$ cat src/rtl/rect_pkg.sv
// Shared definitions for the rectangle-table write path: beat field layout, FSM encoding, packing helpers.
// No logic of its own; functions are pure and purely combinational.
// Not applicable: carries no handshake.
package rect_pkg;

    // Word 0 layout: {3'h0, en, color, y1, x1}
    localparam int X1_LSB    = 0;
    localparam int X1_W      = 10;
    localparam int Y1_LSB    = 10;
    localparam int Y1_W      = 10;
    localparam int COLOR_LSB = 20;
    localparam int COLOR_W   = 8;
    localparam int EN_BIT    = 28;

    // Word 1 layout: {12'h0, y2, x2}
    localparam int X2_LSB    = 0;
    localparam int X2_W      = 10;
    localparam int Y2_LSB    = 10;
    localparam int Y2_W      = 10;

    typedef enum logic [1:0] {
        ST_IDLE  = 2'd0,
        ST_BEAT0 = 2'd1,
        ST_BEAT1 = 2'd2
    } state_t;

    function automatic logic [31:0] pack_word0(
        input logic         en,
        input logic [7:0]   color,
        input logic [9:0]   y1,
        input logic [9:0]   x1
    );
        logic [31:0] w;
        w = '0;
        w[X1_LSB    +: X1_W]    = x1;
        w[Y1_LSB    +: Y1_W]    = y1;
        w[COLOR_LSB +: COLOR_W] = color;
        w[EN_BIT]               = en;
        return w;
    endfunction

    function automatic logic [31:0] pack_word1(
        input logic [9:0]   y2,
        input logic [9:0]   x2
    );
        logic [31:0] w;
        w = '0;
        w[X2_LSB +: X2_W] = x2;
        w[Y2_LSB +: Y2_W] = y2;
        return w;
    endfunction

endpackage

$ cat src/rtl/rr_arbiter.sv
// Round-robin grant: first asserted request at or after ptr+1 (mod N), one-hot out.
// Latency: purely combinational.
// Backpressure: en=0 forces an all-zero grant.
module rr_arbiter #(
    parameter int N  = 4,
    parameter int PW = $clog2(N)
) (
    input  logic [N-1:0]  req,
    input  logic          en,
    input  logic [PW-1:0] ptr,
    output logic [N-1:0]  grant
);

    logic [PW:0]  shamt;
    logic [N-1:0] rot;
    logic [N-1:0] pick;

    // Rotate so index ptr+1 lands at bit 0, isolate lowest set bit, rotate back.
    always_comb begin
        shamt = {1'b0, ptr} + (PW+1)'(1);
        rot   = N'({req, req} >> shamt);
        pick  = rot & (~rot + N'(1));
        grant = en ? N'(({pick, pick} << shamt) >> N) : '0;
    end

endmodule

$ cat src/rtl/rect_write_arbiter.sv
// Arbitrates NREQ rectangle producers onto the single rect-table write port as atomic 2-beat writes.
// Latency: handshake cycle N, word0 in N+1, word1 in N+2, next grant no earlier than N+3.
// Backpressure: req_ready only in IDLE with wr_hold low; a started pair always completes.
module rect_write_arbiter
    import rect_pkg::*;
#(
    parameter int NREQ       = 4,
    parameter int WIDTH      = 800,
    parameter int HEIGHT     = 600,
    parameter int WIDTHBITS  = 10,
    parameter int HEIGHTBITS = 10,
    parameter int COLORBITS  = 8,
    parameter int RECTBITS   = 6
) (
    input  logic                       clk,
    input  logic                       rst_b,
    input  logic [NREQ-1:0]            req_valid,
    output logic [NREQ-1:0]            req_ready,
    input  logic [NREQ*RECTBITS-1:0]   req_rect,
    input  logic [NREQ-1:0]            req_en,
    input  logic [NREQ*COLORBITS-1:0]  req_color,
    input  logic [NREQ*WIDTHBITS-1:0]  req_x1,
    input  logic [NREQ*WIDTHBITS-1:0]  req_x2,
    input  logic [NREQ*HEIGHTBITS-1:0] req_y1,
    input  logic [NREQ*HEIGHTBITS-1:0] req_y2,
    input  logic                       wr_hold,
    output logic [31:0]                st__data,
    output logic [RECTBITS:0]          vg__addr,
    output logic                       vg__rect_write,
    output logic                       busy,
    output logic                       err_pulse
);

    localparam int PW = $clog2(NREQ);

    state_t              state_q, state_d;
    logic [PW-1:0]       ptr_q, ptr_d;
    logic [31:0]         data_q, data_d;
    logic [31:0]         word1_q, word1_d;
    logic [RECTBITS:0]   addr_q, addr_d;
    logic                wr_q, wr_d;
    logic                busy_q, busy_d;
    logic                err_q, err_d;

    logic                arb_en;
    logic [NREQ-1:0]     grant;

    logic [PW-1:0]       sel_idx;
    logic [RECTBITS-1:0] sel_rect;
    logic                sel_en;
    logic [COLORBITS-1:0] sel_color;
    logic [WIDTHBITS-1:0] sel_x1, sel_x2;
    logic [HEIGHTBITS-1:0] sel_y1, sel_y2;
    logic                sel_ok;

    assign arb_en = (state_q == ST_IDLE) && !wr_hold;

    rr_arbiter #(
        .N  (NREQ),
        .PW (PW)
    ) u_rr (
        .req   (req_valid),
        .en    (arb_en),
        .ptr   (ptr_q),
        .grant (grant)
    );

    assign req_ready = grant;

    // Steer the granted requester's fields out of the flat buses.
    always_comb begin
        sel_idx   = '0;
        sel_rect  = '0;
        sel_en    = 1'b0;
        sel_color = '0;
        sel_x1    = '0;
        sel_x2    = '0;
        sel_y1    = '0;
        sel_y2    = '0;
        for (int i = 0; i < NREQ; i++) begin
            if (grant[i]) begin
                sel_idx   = PW'(i);
                sel_rect  = req_rect[i*RECTBITS +: RECTBITS];
                sel_en    = req_en[i];
                sel_color = req_color[i*COLORBITS +: COLORBITS];
                sel_x1    = req_x1[i*WIDTHBITS +: WIDTHBITS];
                sel_x2    = req_x2[i*WIDTHBITS +: WIDTHBITS];
                sel_y1    = req_y1[i*HEIGHTBITS +: HEIGHTBITS];
                sel_y2    = req_y2[i*HEIGHTBITS +: HEIGHTBITS];
            end
        end
    end

    // Bounds check at full port width so out-of-range values are never truncated into range.
    always_comb begin
        sel_ok = (sel_x1 <= sel_x2) && (sel_y1 <= sel_y2) &&
                 (32'(sel_x2) < 32'(WIDTH)) && (32'(sel_y2) < 32'(HEIGHT));
    end

    // Next-state and beat-register loading; beat data is staged one state ahead of its strobe.
    always_comb begin
        state_d = state_q;
        ptr_d   = ptr_q;
        data_d  = data_q;
        word1_d = word1_q;
        addr_d  = addr_q;
        wr_d    = 1'b0;
        busy_d  = 1'b0;
        err_d   = 1'b0;
        case (state_q)
            ST_IDLE: begin
                if (|grant) begin
                    ptr_d = sel_idx;
                    if (sel_ok) begin
                        state_d = ST_BEAT0;
                        wr_d    = 1'b1;
                        busy_d  = 1'b1;
                        data_d  = pack_word0(sel_en, sel_color, sel_y1, sel_x1);
                        word1_d = pack_word1(sel_y2, sel_x2);
                        addr_d  = {sel_rect, 1'b0};
                    end else begin
                        err_d = 1'b1;
                    end
                end
            end
            ST_BEAT0: begin
                state_d = ST_BEAT1;
                wr_d    = 1'b1;
                busy_d  = 1'b1;
                data_d  = word1_q;
                addr_d  = {addr_q[RECTBITS:1], 1'b1};
            end
            ST_BEAT1: begin
                state_d = ST_IDLE;
            end
            default: begin
                state_d = ST_IDLE;
            end
        endcase
    end

    // State and output registers; async reset aborts any pair in flight.
    always_ff @(posedge clk or negedge rst_b) begin
        if (!rst_b) begin
            state_q <= ST_IDLE;
            ptr_q   <= PW'(NREQ-1);
            data_q  <= '0;
            word1_q <= '0;
            addr_q  <= '0;
            wr_q    <= 1'b0;
            busy_q  <= 1'b0;
            err_q   <= 1'b0;
        end else begin
            state_q <= state_d;
            ptr_q   <= ptr_d;
            data_q  <= data_d;
            word1_q <= word1_d;
            addr_q  <= addr_d;
            wr_q    <= wr_d;
            busy_q  <= busy_d;
            err_q   <= err_d;
        end
    end

    assign st__data       = data_q;
    assign vg__addr       = addr_q;
    assign vg__rect_write = wr_q;
    assign busy           = busy_q;
    assign err_pulse      = err_q;

endmodule
$ cat config.mk
export PLATFORM = asap7
export DESIGN_NAME = rect_write_arbiter
export DESIGN_NICKNAME = d
export VERILOG_FILES = /design/src/rtl/rect_pkg.sv /design/src/rtl/rr_arbiter.sv /design/src/rtl/rect_write_arbiter.sv
export SDC_FILE = /design/constraint.sdc
export NUM_CORES = 1
export LEC_CHECK = 0
export BUFFER_PORTS_ARGS = -buffer_cell BUFx4_ASAP7_75t_R
export CAP_MARGIN = 10
export CORE_MARGIN = 1
export CORE_UTILIZATION = 35
export CORNER = TC
export CTS_CLUSTER_DIAMETER = 40
export DETAILED_ROUTE_END_ITERATION = 16
export GPL_ROUTABILITY_DRIVEN = 0
export SKIP_LAST_GASP = 1
export SLEW_MARGIN = 25
export SYNTH_ARGS = -nofsm -noshare
export SYNTH_HDL_FRONTEND = slang
export SYNTH_SLANG_ARGS = --single-unit
export TNS_END_PERCENT = 30
$ cat constraint.sdc
# times in ps, capacitances in fF
create_clock -name clk -period 1590 [get_ports clk]
set_input_delay 477 -clock clk [delete_from_list [all_inputs] [get_ports clk]]
set_output_delay 477 -clock clk [all_outputs]
set_load 2 [all_outputs]
==> out/metrics.csv, run 1 <==
stage,metric,value,unit
clock_network,clock_latency,64,ps
synth,synthFlopType,DFFASRHQNx1,
synth,synth_area_per_cell,0.1332,sq um
critical_path,crit_fanout,34,
timing,slew_headroom,29.23,%
timing,tightest_slew,226.5,ps
timing,fin_crit,1286,ps
die,initial_utilization,36.00,%
power_and_ir_drop,p_leak,90.03,nW
timing,max_freq,777.3,MHz
critical_path,path_buf_inv,4,
grt,grt_start_max_net_pins,63,
critical_path,crit_family,buffers and inverters,
clock_network,post_cts_resized,0,
synth,synth-seq-cells,62,
timing,timing.final.hold_violations,0,
clock_network,clk_pin_slew,23,ps
synth,synthArstFlopShare,100.0,%
critical_path,required,1113,ps
placed_design,io_buffers,269,
synth,synth.distinct_cells,40,
synth,ys_warn_count,1,
timing,setup_viol,0,
die,core-area,224.5,sq um
drt,wl_m3,1.249,mm
drt,drc,0,
worst_hold_path,hold_class,reg2reg,
critical_path,crit_path_end_kind,output pin,
flow_run,maxCapViolCount,0,
critical_path,cp_common_cell,BUFx4,
clock_network,cts-root-buf,BUFx4,
synth,seq_area_frac_synth,29.08,%
power_and_ir_drop,p_per_area,4997,mW/mm^2
timing,tns,0,ps
worst_hold_path,hold_start,st__data[25]$_DFFE_PN0P_,
grt,grt_pass1_vias,7337,
drt,drtPass1Iterations,4,
outcome,outcome,"finished, final reports clean",
drt,m2Wirelength,1.058,mm
die,num_rows,55,
placed_design,dp_hpwl,2.199,mm
finish,final_util,49.88,%
clock_network,cts_tree,done,
drt,drtIter0Drc,155,
drt,wl_per_cell,2.765,microns
critical_path,crit_path_cell_trace,BUFx4 -> INVx1 -> AND3x1 -> OA21x2 -> BUFx3 -> BUFx4,
clock_network,cts_setup_buffers,0,
clock_network,cts_hold_buf,0,
die,die_h,17.20,microns
die,die_w,17.20,microns
critical_path,startpoint_type,input pin,
placed_design,dp_slack,311.7,ps
timing,skew,4.196,ps
power_and_ir_drop,ir_drop,0.002566,V
timing,timing.final.ws_setup,303.5,ps
die,ios,273,
synth,syn_area,80.83,sq um
clock_network,cts_buffer_depth,2,
finish,n_antenna_cell,0,
timing,final.period_utilization,80.91,%
drt,route.m4.wl,383,microns
critical_path,crit_path_top_delay_cell,OA21x2,
finish,drive_gt1_share,48.50,%
drt,vias,7790,
critical_path,slowest_delay,83,ps
critical_path,rr_startpoint,ptr_q[1]$_DFFE_PN1P_,
critical_path,cp.arrival,809,ps
finish,syn_to_final_growth,38.55,%
finish,final_nets,1125,
timing,drv_slew,0,
timing,rsz0062_at_grt,no,
synth,synthCells,607,
critical_path,setup.worst_path.class,in2out,
drt,ant_nets,0,
grt,grt_pass1_wl,4.237,mm
die,dieArea,295.7,sq um
clock_network,clock-sinks,62,
drt,wl,2.801,mm
power_and_ir_drop,total_power,0.5596,mW
critical_path,reg2reg_setup_slack,788,ps
drt,vias_per_cell,7.690,
clock_network,numCtsBuffers,9,
clock_network,ctsHtreeMaxLevel,3,
grt,grt-ovfl-total,0,
critical_path,crit_start,wr_hold,
finish,fillers,1148,
grt,grt_usage,11.25,%
logic make-up after synthesis:
| logic type | count (synthesis) | share of synthesized area (%) |
|---|---|---|
| flip-flops | 62 | 29.08 |
| adder cells (fa/ha/maj) | 6 | 0.9740 |
| AO/OA/AOI/OAI | 284 | 44.19 |
| buffers and inverters | 121 | 9.596 |
| other | 2 | 0.1082 |
| AND/OR/NAND/NOR | 119 | 13.47 |
| XOR/XNOR | 13 | 2.579 |
Yosys cell counts (all sizes together) (2+ instances only):
library cell	n	share of area, %
AND2	35	3.8
AND3	42	4.5
AND4	2	0.25
AO21	60	6.5
AO22	25	4.1
AO221	3	0.54
AO222	37	8.0
AO31	2	0.58
AO32	14	2.0
AOI21	61	8.8
AOI211	14	3.0
AOI221	7	1.8
BUF	59	6.2
DFFASRHQN	62	29
INV	62	3.4
MAJ	6	0.97
NAND2	10	1.2
NOR2	8	0.87
NOR3	3	0.60
OA21	28	3.5
OA211	14	2.0
OA22	3	0.54
OA221	2	0.58
OAI21	11	1.6
OR2	3	0.32
OR3	7	0.76
OR4	6	0.76
OR5	2	0.29
XNOR2	5	0.99
XOR2	8	1.6
area by class of cell:
| cell class | instances | area, sq um | area share [%] |
|---|---|---|---|
| Tap cell | 110 | 3.208 | 2.864 |
| Multi-Input combinational cell | 422 | 49.48 | 44.19 |
| Inverter | 62 | 2.712 | 2.422 |
| Clock inverter | 4 | 0.3645 | 0.3255 |
| Clock buffer | 12 | 1.341 | 1.198 |
| Timing Repair Buffer | 276 | 28.53 | 25.48 |
| Tie cell | 65 | 2.843 | 2.539 |
| Sequential cell | 62 | 23.50 | 20.99 |
through the flow:
| step | std cells | hold WS, ps | area (sq um) |
|---|---|---|---|
| floorplan | 670 | 55.78 | 83.59 |
| global placement | 993 | 57.56 | 109.5 |
| detailed placement | 995 | 58.09 | 109.8 |
| CTS | 1011 | 57.41 | 111.5 |
| global route | 1013 | 58.61 | 112.0 |
| finish | 1013 | 56.93 | 112.0 |
per-layer routing:
metal,part of all wire (%),up-vias,global-route usage (%)
M7,0,-,0
M6,0,0,0
M5,3.9,0,3.622
M4,14,110,5.155
M3,45,660,20.53
M2,38,4209,26.14
M1,-,2811,-
cell usage in the layout (no fill, tap or decap), types with 8 or more instances in the layout:
cell type and instances:
AND3x1 42, NAND2x1 9, AO222x2 37, OAI21x1 11
INVx1 62, DFFASRHQNx1 62, AO32x1 14, NOR2x1 8
AO21x1 60, OA211x2 14, OA21x2 28, AOI21x1 61
TIEHIx1 62, XOR2x2 8, BUFx4 278, AND2x2 35
AO22x1 25, AOI211x1 14
registers in the layout (all words and copies together) (netlist names):
register,count
busy,1
err_pulse,1
ptr_q,2
st__data,29
state_q,2
vg__addr,7
word1_q,20
worst paths after layout:
check	end	cells past startpoint
setup / recovery	req_ready[2]	6
hold / removal	st__data[25]$_DFFE_PN0P_	1
setup reg to reg	st__data[13]$_DFFE_PN0P_	14
hold reg to reg	st__data[25]$_DFFE_PN0P_	1
max in group asynchronous	ptr_q[0]$_DFFE_PN1P_	1
min in group asynchronous	st__data[16]$_DFFE_PN0P_	1
report_power, final:
part | internal (mW) | switching (mW) | total [mW] | leakage (nW)
clock network | 0.0162 | 0.0184 | 0.0347 | 2.05
logic | 0.203 | 0.217 | 0.420 | 76.7
registers | 0.0878 | 0.0171 | 0.105 | 11.3
total | 0.307 | 0.253 | 0.560 | 90.0
(Power assumes the default switching activity.)
==> inputs of run 2 (changes only) <==
clock period = 1080 ps   (was 1590 ps; I/O delays follow)
==> out/metrics.csv, run 2 (synthesis results as in run 1) <==
stage,metric,value,unit,change
timing,tightest_slew,205.7,ps,-20.73 ps
grt,grt_usage,10.98,%,-0.27 points
clock_network,cts_hold_buf,0,,unchanged
clock_network,clock_latency,62,ps,-2 ps
placed_design,io_buffers,269,,unchanged
finish,layout_common_cells,"278 x BUFx4, 62 x INVx1, 62 x DFFASRHQNx1, 62 x TIEHIx1, 61 x AOI21x1",,
timing,slew_headroom,35.70,%,+6.5 points
grt,grt_pass1_wl,4.118,mm,-2.8%
clock_network,ctsHtreeMaxLevel,3,,unchanged
critical_path,crit_path_top_delay_cell,AND3x1,,
critical_path,crit_path_end_kind,output pin,,
die,initial_utilization,36.00,%,unchanged
timing,tns,0,ps,unchanged
power_and_ir_drop,clkPwrFrac,6.3,%,about the same
drt,vias,7746,,-0.56%
die,dieArea,295.7,sq um,unchanged
clock_network,post_cts_resized,0,,unchanged
timing,rsz0062_at_grt,no,,
power_and_ir_drop,p_seq_share,19.5,%,+0.7 points
clock_network,clock-sinks,62,,unchanged
critical_path,setup.worst_path.class,in2out,,
critical_path,crit_fanout,32,,-5.9%
drt,ant_nets,0,,unchanged
die,core-area,224.5,sq um,unchanged
timing,timing.final.hold_violations,0,,unchanged
timing,holdWs,57.57,ps,+0.6371 ps
power_and_ir_drop,p_per_area,7143,mW/mm^2,+43%
die,die_h,17.20,microns,unchanged
timing,final.period_utilization,87.31,%,
clock_network,clk_pin_slew,21,ps,about the same
timing,fin_crit,942.9,ps,
critical_path,cp_common_cell,BUFx4,,
critical_path,startpoint_type,input pin,,
drt,drtPass1Iterations,4,,unchanged
clock_network,numCtsBuffers,9,,unchanged
clock_network,cts_buffer_depth,2,,unchanged
critical_path,slowest_delay,105,ps,+22 ps
grt,grt_start_max_net_pins,63,,unchanged
placed_design,dp.cells,996,,+0.10%
outcome,outcome,"finished, final reports clean",,
power_and_ir_drop,comb_power_share,74.2,%,-0.8 points
drt,drtIter0Drc,229,,+48%
finish,final_common_cell,BUFx4,,
power_and_ir_drop,ir_drop,0.002218,V,-14%
die,ios,273,,unchanged
finish,fillers,1201,,+4.6%
timing,skew,3.249,ps,-0.9466 ps
flow_run,maxCapViolCount,0,,unchanged
clock_network,cts_tree,done,,
finish,final_nets,1124,,-0.089%
placed_design,dp_hpwl,2.196,mm,-0.15%
worst_hold_path,hold_class,reg2reg,,
finish,drive_gt1_share,48.39,%,-0.11 points
power_and_ir_drop,p_sw_share,45.76,%,+0.56 points
timing,drv_slew,0,,unchanged
finish,largest_register_ffs,29,,unchanged
critical_path,cp.arrival,619,ps,-191 ps
power_and_ir_drop,switchingPower,0.3642,mW,+44%
finish,n_antenna_cell,0,,unchanged
die,num_rows,55,,unchanged
drt,vias_per_cell,7.662,,-0.37%
drt,wl_per_cell,2.708,microns,-2.1%
die,die_w,17.20,microns,unchanged
clock_network,cts-root-buf,BUFx4,,
drt,drc,0,,unchanged
grt,grt_pass1_vias,7218,,-1.6%
power_and_ir_drop,p_leak,89.03,nW,-1.1%
critical_path,path_buf_inv,3,,-1
timing,setup_viol,0,,unchanged
critical_path,crit_family,simple AND/OR/NAND/NOR gates,,
clock_network,cts_setup_buffers,0,,unchanged
finish,syn_to_final_growth,37.88,%,
power_and_ir_drop,p_int,0.4317,mW,+41%
timing,max_freq,1061,MHz,
finish,fin_cells,1011,,-0.20%
critical_path,required,756,ps,-357 ps
critical_path,crit_path_cell_trace,BUFx4 -> NAND2x1 -> AO21x1 -> AND3x1 -> BUFx6f -> BUFx4,,
drt,wl,2.738,mm,-2.2%
grt,grt-ovfl-total,0,,unchanged
==> run 2: changes by cell type in the layout (fill, tap and decap cells not counted) <==
| cell | before | now |
|---|---|---|
| INVx4 | 1 | 0 |
| BUFx3 | 3 | 5 |
| BUFx2 | 1 | 0 |
| BUFx12f | 2 | 0 |
| BUFx6f | 2 | 1 |
| BUFx8 | 2 | 3 |
| INVx5 | 2 | 0 |
| INVx3 | 1 | 3 |
==> run 2: worst paths after layout <==
check                                         from                        to  slack (ps)  depth (start not counted)
min                        vg__addr[5]$_DFFE_PN0P_   vg__addr[5]$_DFFE_PN0P_          58                          1
min in group asynchronous                    rst_b   vg__addr[5]$_DFFE_PN0P_         279                          1
max                                   req_valid[3]              req_ready[0]         137                          6
min reg2reg                vg__addr[5]$_DFFE_PN0P_   vg__addr[5]$_DFFE_PN0P_          58                          1
max in group asynchronous                    rst_b      ptr_q[0]$_DFFE_PN1P_         716                          1
max reg2reg                   ptr_q[1]$_DFFE_PN1P_  st__data[26]$_DFFE_PN0P_         281                         12
==> run 2: area by class of cell <==
class	instances	area [sq um]	area share (%)
sequential	62	23.50	21.09
inverter	62	2.712	2.433
clock buffer	12	1.443	1.295
timing repair buffer	275	28.04	25.16
tie	65	2.843	2.551
clock inverter	3	0.2187	0.1962
tap	110	3.208	2.878
multi-input combinational	422	49.48	44.40
==> run 2: worst register-to-register path: stages, from the launching register on <==
cell and delay, ps:
DFFASRHQNx1 103, XOR2x2 78, AND3x1 69, OA211x2 77, AO222x2 50, AOI221x1 36, XNOR2x2 46, OR5x1 46
OR3x1 32, AO33x2 76, NAND2x1 104, BUFx3 61, AOI21x1 16
==> run 2: per-stage QoR <==
step / cell area [sq um] / util [%] / power (mW) / setup WS (ps)
2_1_floorplan: 83.59 / - / 0.6726 / 192.8
3_3_place_gp: 109.8 / 48.90 / 0.7413 / 109.1
3_5_place_dp: 109.8 / 48.90 / 0.7467 / 92.80
4_1_cts: 111.5 / 49.64 / 0.7975 / 146.4
5_1_grt: 111.5 / 49.64 / 0.8281 / 127.0
6_report: 111.5 / 49.64 / 0.7961 / 137.1
==> run 2: routing by layer <==
layer,wire [microns],vias to the layer above,track usage (%)
M1,-,2808,-
M2,1016,4157,25.19
M4,382,122,5.247
M3,1217,659,20.22
M5,121,0,3.446
M7,0,-,0
M6,0,0,0
==> run 2: power by group through the flow <==
| stage | clock, mW | combinational, mW | sequential, mW |
|---|---|---|---|
| finish | 0.0504 | 0.591 | 0.155 |
| global route | 0.0533 | 0.618 | 0.157 |
| global placement | 0 | 0.585 | 0.157 |
| floorplan | 0 | 0.522 | 0.151 |
| CTS | 0.0510 | 0.591 | 0.155 |
| detailed placement | 0 | 0.589 | 0.157 |
==> inputs of run 3 (changes only) <==
CORE_ASPECT_RATIO = 0.9   (was unset)
CTS_BUF_LIST = BUFx8_ASAP7_75t_R BUFx16f_ASAP7_75t_R   (was unset)
==> out/metrics.csv, run 3 (synthesis results as in run 1) <==
stage,metric,value,unit,change
clock_network,cts_buffer_depth,2,,unchanged
drt,wl,2.684,mm,-2.0%
power_and_ir_drop,p_per_area,7240,mW/mm^2,+1.4%
finish,n_antenna_cell,0,,unchanged
drt,drtIter0Drc,198,,-14%
critical_path,setup.worst_path.class,in2out,,
worst_hold_path,hold_class,reg2reg,,
placed_design,dp_slack,54.74,ps,-38.06 ps
timing,drv_slew,0,,unchanged
flow_run,maxCapViolCount,0,,unchanged
power_and_ir_drop,p_leak,90.08,nW,+1.2%
critical_path,crit_start,wr_hold,,
timing,skew,2.809,ps,-0.4400 ps
placed_design,placed_area,109.7,sq um,about the same
die,ios,273,,unchanged
critical_path,reg2reg_setup_slack,269,ps,-12 ps
critical_path,ff2ff_path_depth,11,,-1
critical_path,crit_path_end_kind,output pin,,
finish,fin_cells,1008,,-0.30%
clock_network,clock_latency,53,ps,-9 ps
finish,design_area,112.0,sq um,+0.51%
power_and_ir_drop,ir_drop,0.002431,V,+9.6%
clock_network,cts_tree,done,,
outcome,outcome,"finished, final reports clean",,
die,die_h,16.42,microns,-4.5%
clock_network,numCtsBuffers,9,,unchanged
die,core-area,228.7,sq um,+1.9%
timing,final.period_utilization,91.51,%,+4.2 points
grt,grt_usage,10.86,%,-0.12 points
finish,drive_gt1_share,48.45,%,+0.057 points
drt,ant_nets,0,,unchanged
drt,drc,0,,unchanged
die,die_w,18.02,microns,+4.8%
critical_path,startpoint_type,input pin,,
timing,rsz0062_at_grt,no,,
placed_design,io_buffers,269,,unchanged
grt,grt_pass1_wl,4.044,mm,-1.8%
finish,largest_register_ffs,29,,unchanged
die,initial_utilization,35.34,%,-0.66 points
grt,grt_start_max_net_pins,63,,unchanged
clock_network,cts-root-buf,BUFx8,,
timing,timing.final.ws_setup,91.68,ps,-45.43 ps
power_and_ir_drop,total_power,0.8110,mW,+1.9%
timing,holdWs,57.21,ps,-0.3559 ps
clock_network,clk_pin_slew,14,ps,-7 ps
grt,grt_pass1_vias,7211,,-0.097%
drt,drtPass1Iterations,4,,unchanged
clock_network,post_cts_resized,0,,unchanged
clock_network,clock-sinks,62,,unchanged
drt,vias_per_cell,7.625,,-0.48%
placed_design,dp.cells,993,,-0.30%
clock_network,ctsHtreeMaxLevel,3,,unchanged
placed_design,dp_hpwl,2.151,mm,-2.0%
drt,wl_per_cell,2.663,microns,-1.7%
grt,grt-ovfl-total,0,,unchanged
timing,fin_crit,988.3,ps,+45.43 ps
timing,tns,0,ps,unchanged
critical_path,crit_fanout,31,,-3.1%
finish,final_util,48.97,%,-0.66 points
critical_path,required,756,ps,about the same
critical_path,setup.worst_path.end,req_ready[0],,
drt,vias,7686,,-0.77%
die,dieArea,295.8,sq um,about the same
clock_network,cts_setup_buffers,0,,unchanged
die,num_rows,53,,-3.6%
timing,slew_headroom,29.51,%,-6.2 points
finish,final_common_cell,BUFx4,,
critical_path,cp.arrival,664,ps,+45 ps
timing,setup_viol,0,,unchanged
timing,timing.final.hold_violations,0,,unchanged
finish,layout_common_cells,"269 x BUFx4, 62 x INVx1, 62 x DFFASRHQNx1, 62 x TIEHIx1, 61 x AOI21x1",,
critical_path,rr_startpoint,ptr_q[1]$_DFFE_PN1P_,,
timing,tightest_slew,225.6,ps,+19.81 ps
clock_network,cts_hold_buf,0,,unchanged
critical_path,r2r-end,st__data[18]$_DFFE_PN0P_,,
finish,syn_to_final_growth,38.58,%,
timing,max_freq,1012,MHz,-4.6%
finish,final_nets,1125,,+0.089%
==> run 3: changes by cell type in the layout (fill, tap and decap cells not counted) <==
cell	delta
INVx2	+1
INVx3	-2
BUFx6f	-1
BUFx8	+9
INVx4	+1
BUFx4	-9
BUFx3	+2
==> run 3: critical path: stages <==
cell and delay [ps]:
BUFx4 22, INVx1 14, AND3x1 51, AND3x1 109, BUFx3 68, BUFx4 47
==> run 3: area by class of cell <==
cell class	instances	area, sq um
Clock buffer	12	2.100
Multi-Input combinational cell	422	49.48
Sequential cell	62	23.50
Fill cell	1178	116.7
Timing Repair Buffer	276	28.07
Inverter	62	2.712
Tap cell	106	3.091
Clock inverter	3	0.2187
Tie cell	65	2.843
==> run 3: worst min path at each step <==
stage / from / to / depth (start not counted)
after floorplan: word1_q[17]$_DFFE_PN0P_ / word1_q[17]$_DFFE_PN0P_ / 1
after global placement: word1_q[2]$_DFFE_PN0P_ / word1_q[2]$_DFFE_PN0P_ / 1
after detailed placement: vg__addr[2]$_DFFE_PN0P_ / vg__addr[2]$_DFFE_PN0P_ / 1
after CTS: vg__addr[2]$_DFFE_PN0P_ / vg__addr[2]$_DFFE_PN0P_ / 1
after global routing: vg__addr[2]$_DFFE_PN0P_ / vg__addr[2]$_DFFE_PN0P_ / 1
final: vg__addr[2]$_DFFE_PN0P_ / vg__addr[2]$_DFFE_PN0P_ / 1
==> run 3: per-layer routing <==
layer  track usage, %  wire length (microns)  vias to the layer above  share of wire, %
M7                  0                      0                        -                 0
M6                  0                      0                        0                 0
M5              2.555                     95                        0               3.5
M4              6.355                    453                      107                17
M3              18.98                   1120                      670                42
M2              25.86                   1013                     4099                38
M1                  -                      -                     2810                 -
==> run 3: power breakdown <==
| part | internal, mW | total (mW) | switching (mW) |
|---|---|---|---|
| registers | 0.130 | 0.156 | 0.0260 |
| clock network | 0.0384 | 0.0643 | 0.0259 |
| logic | 0.278 | 0.591 | 0.313 |
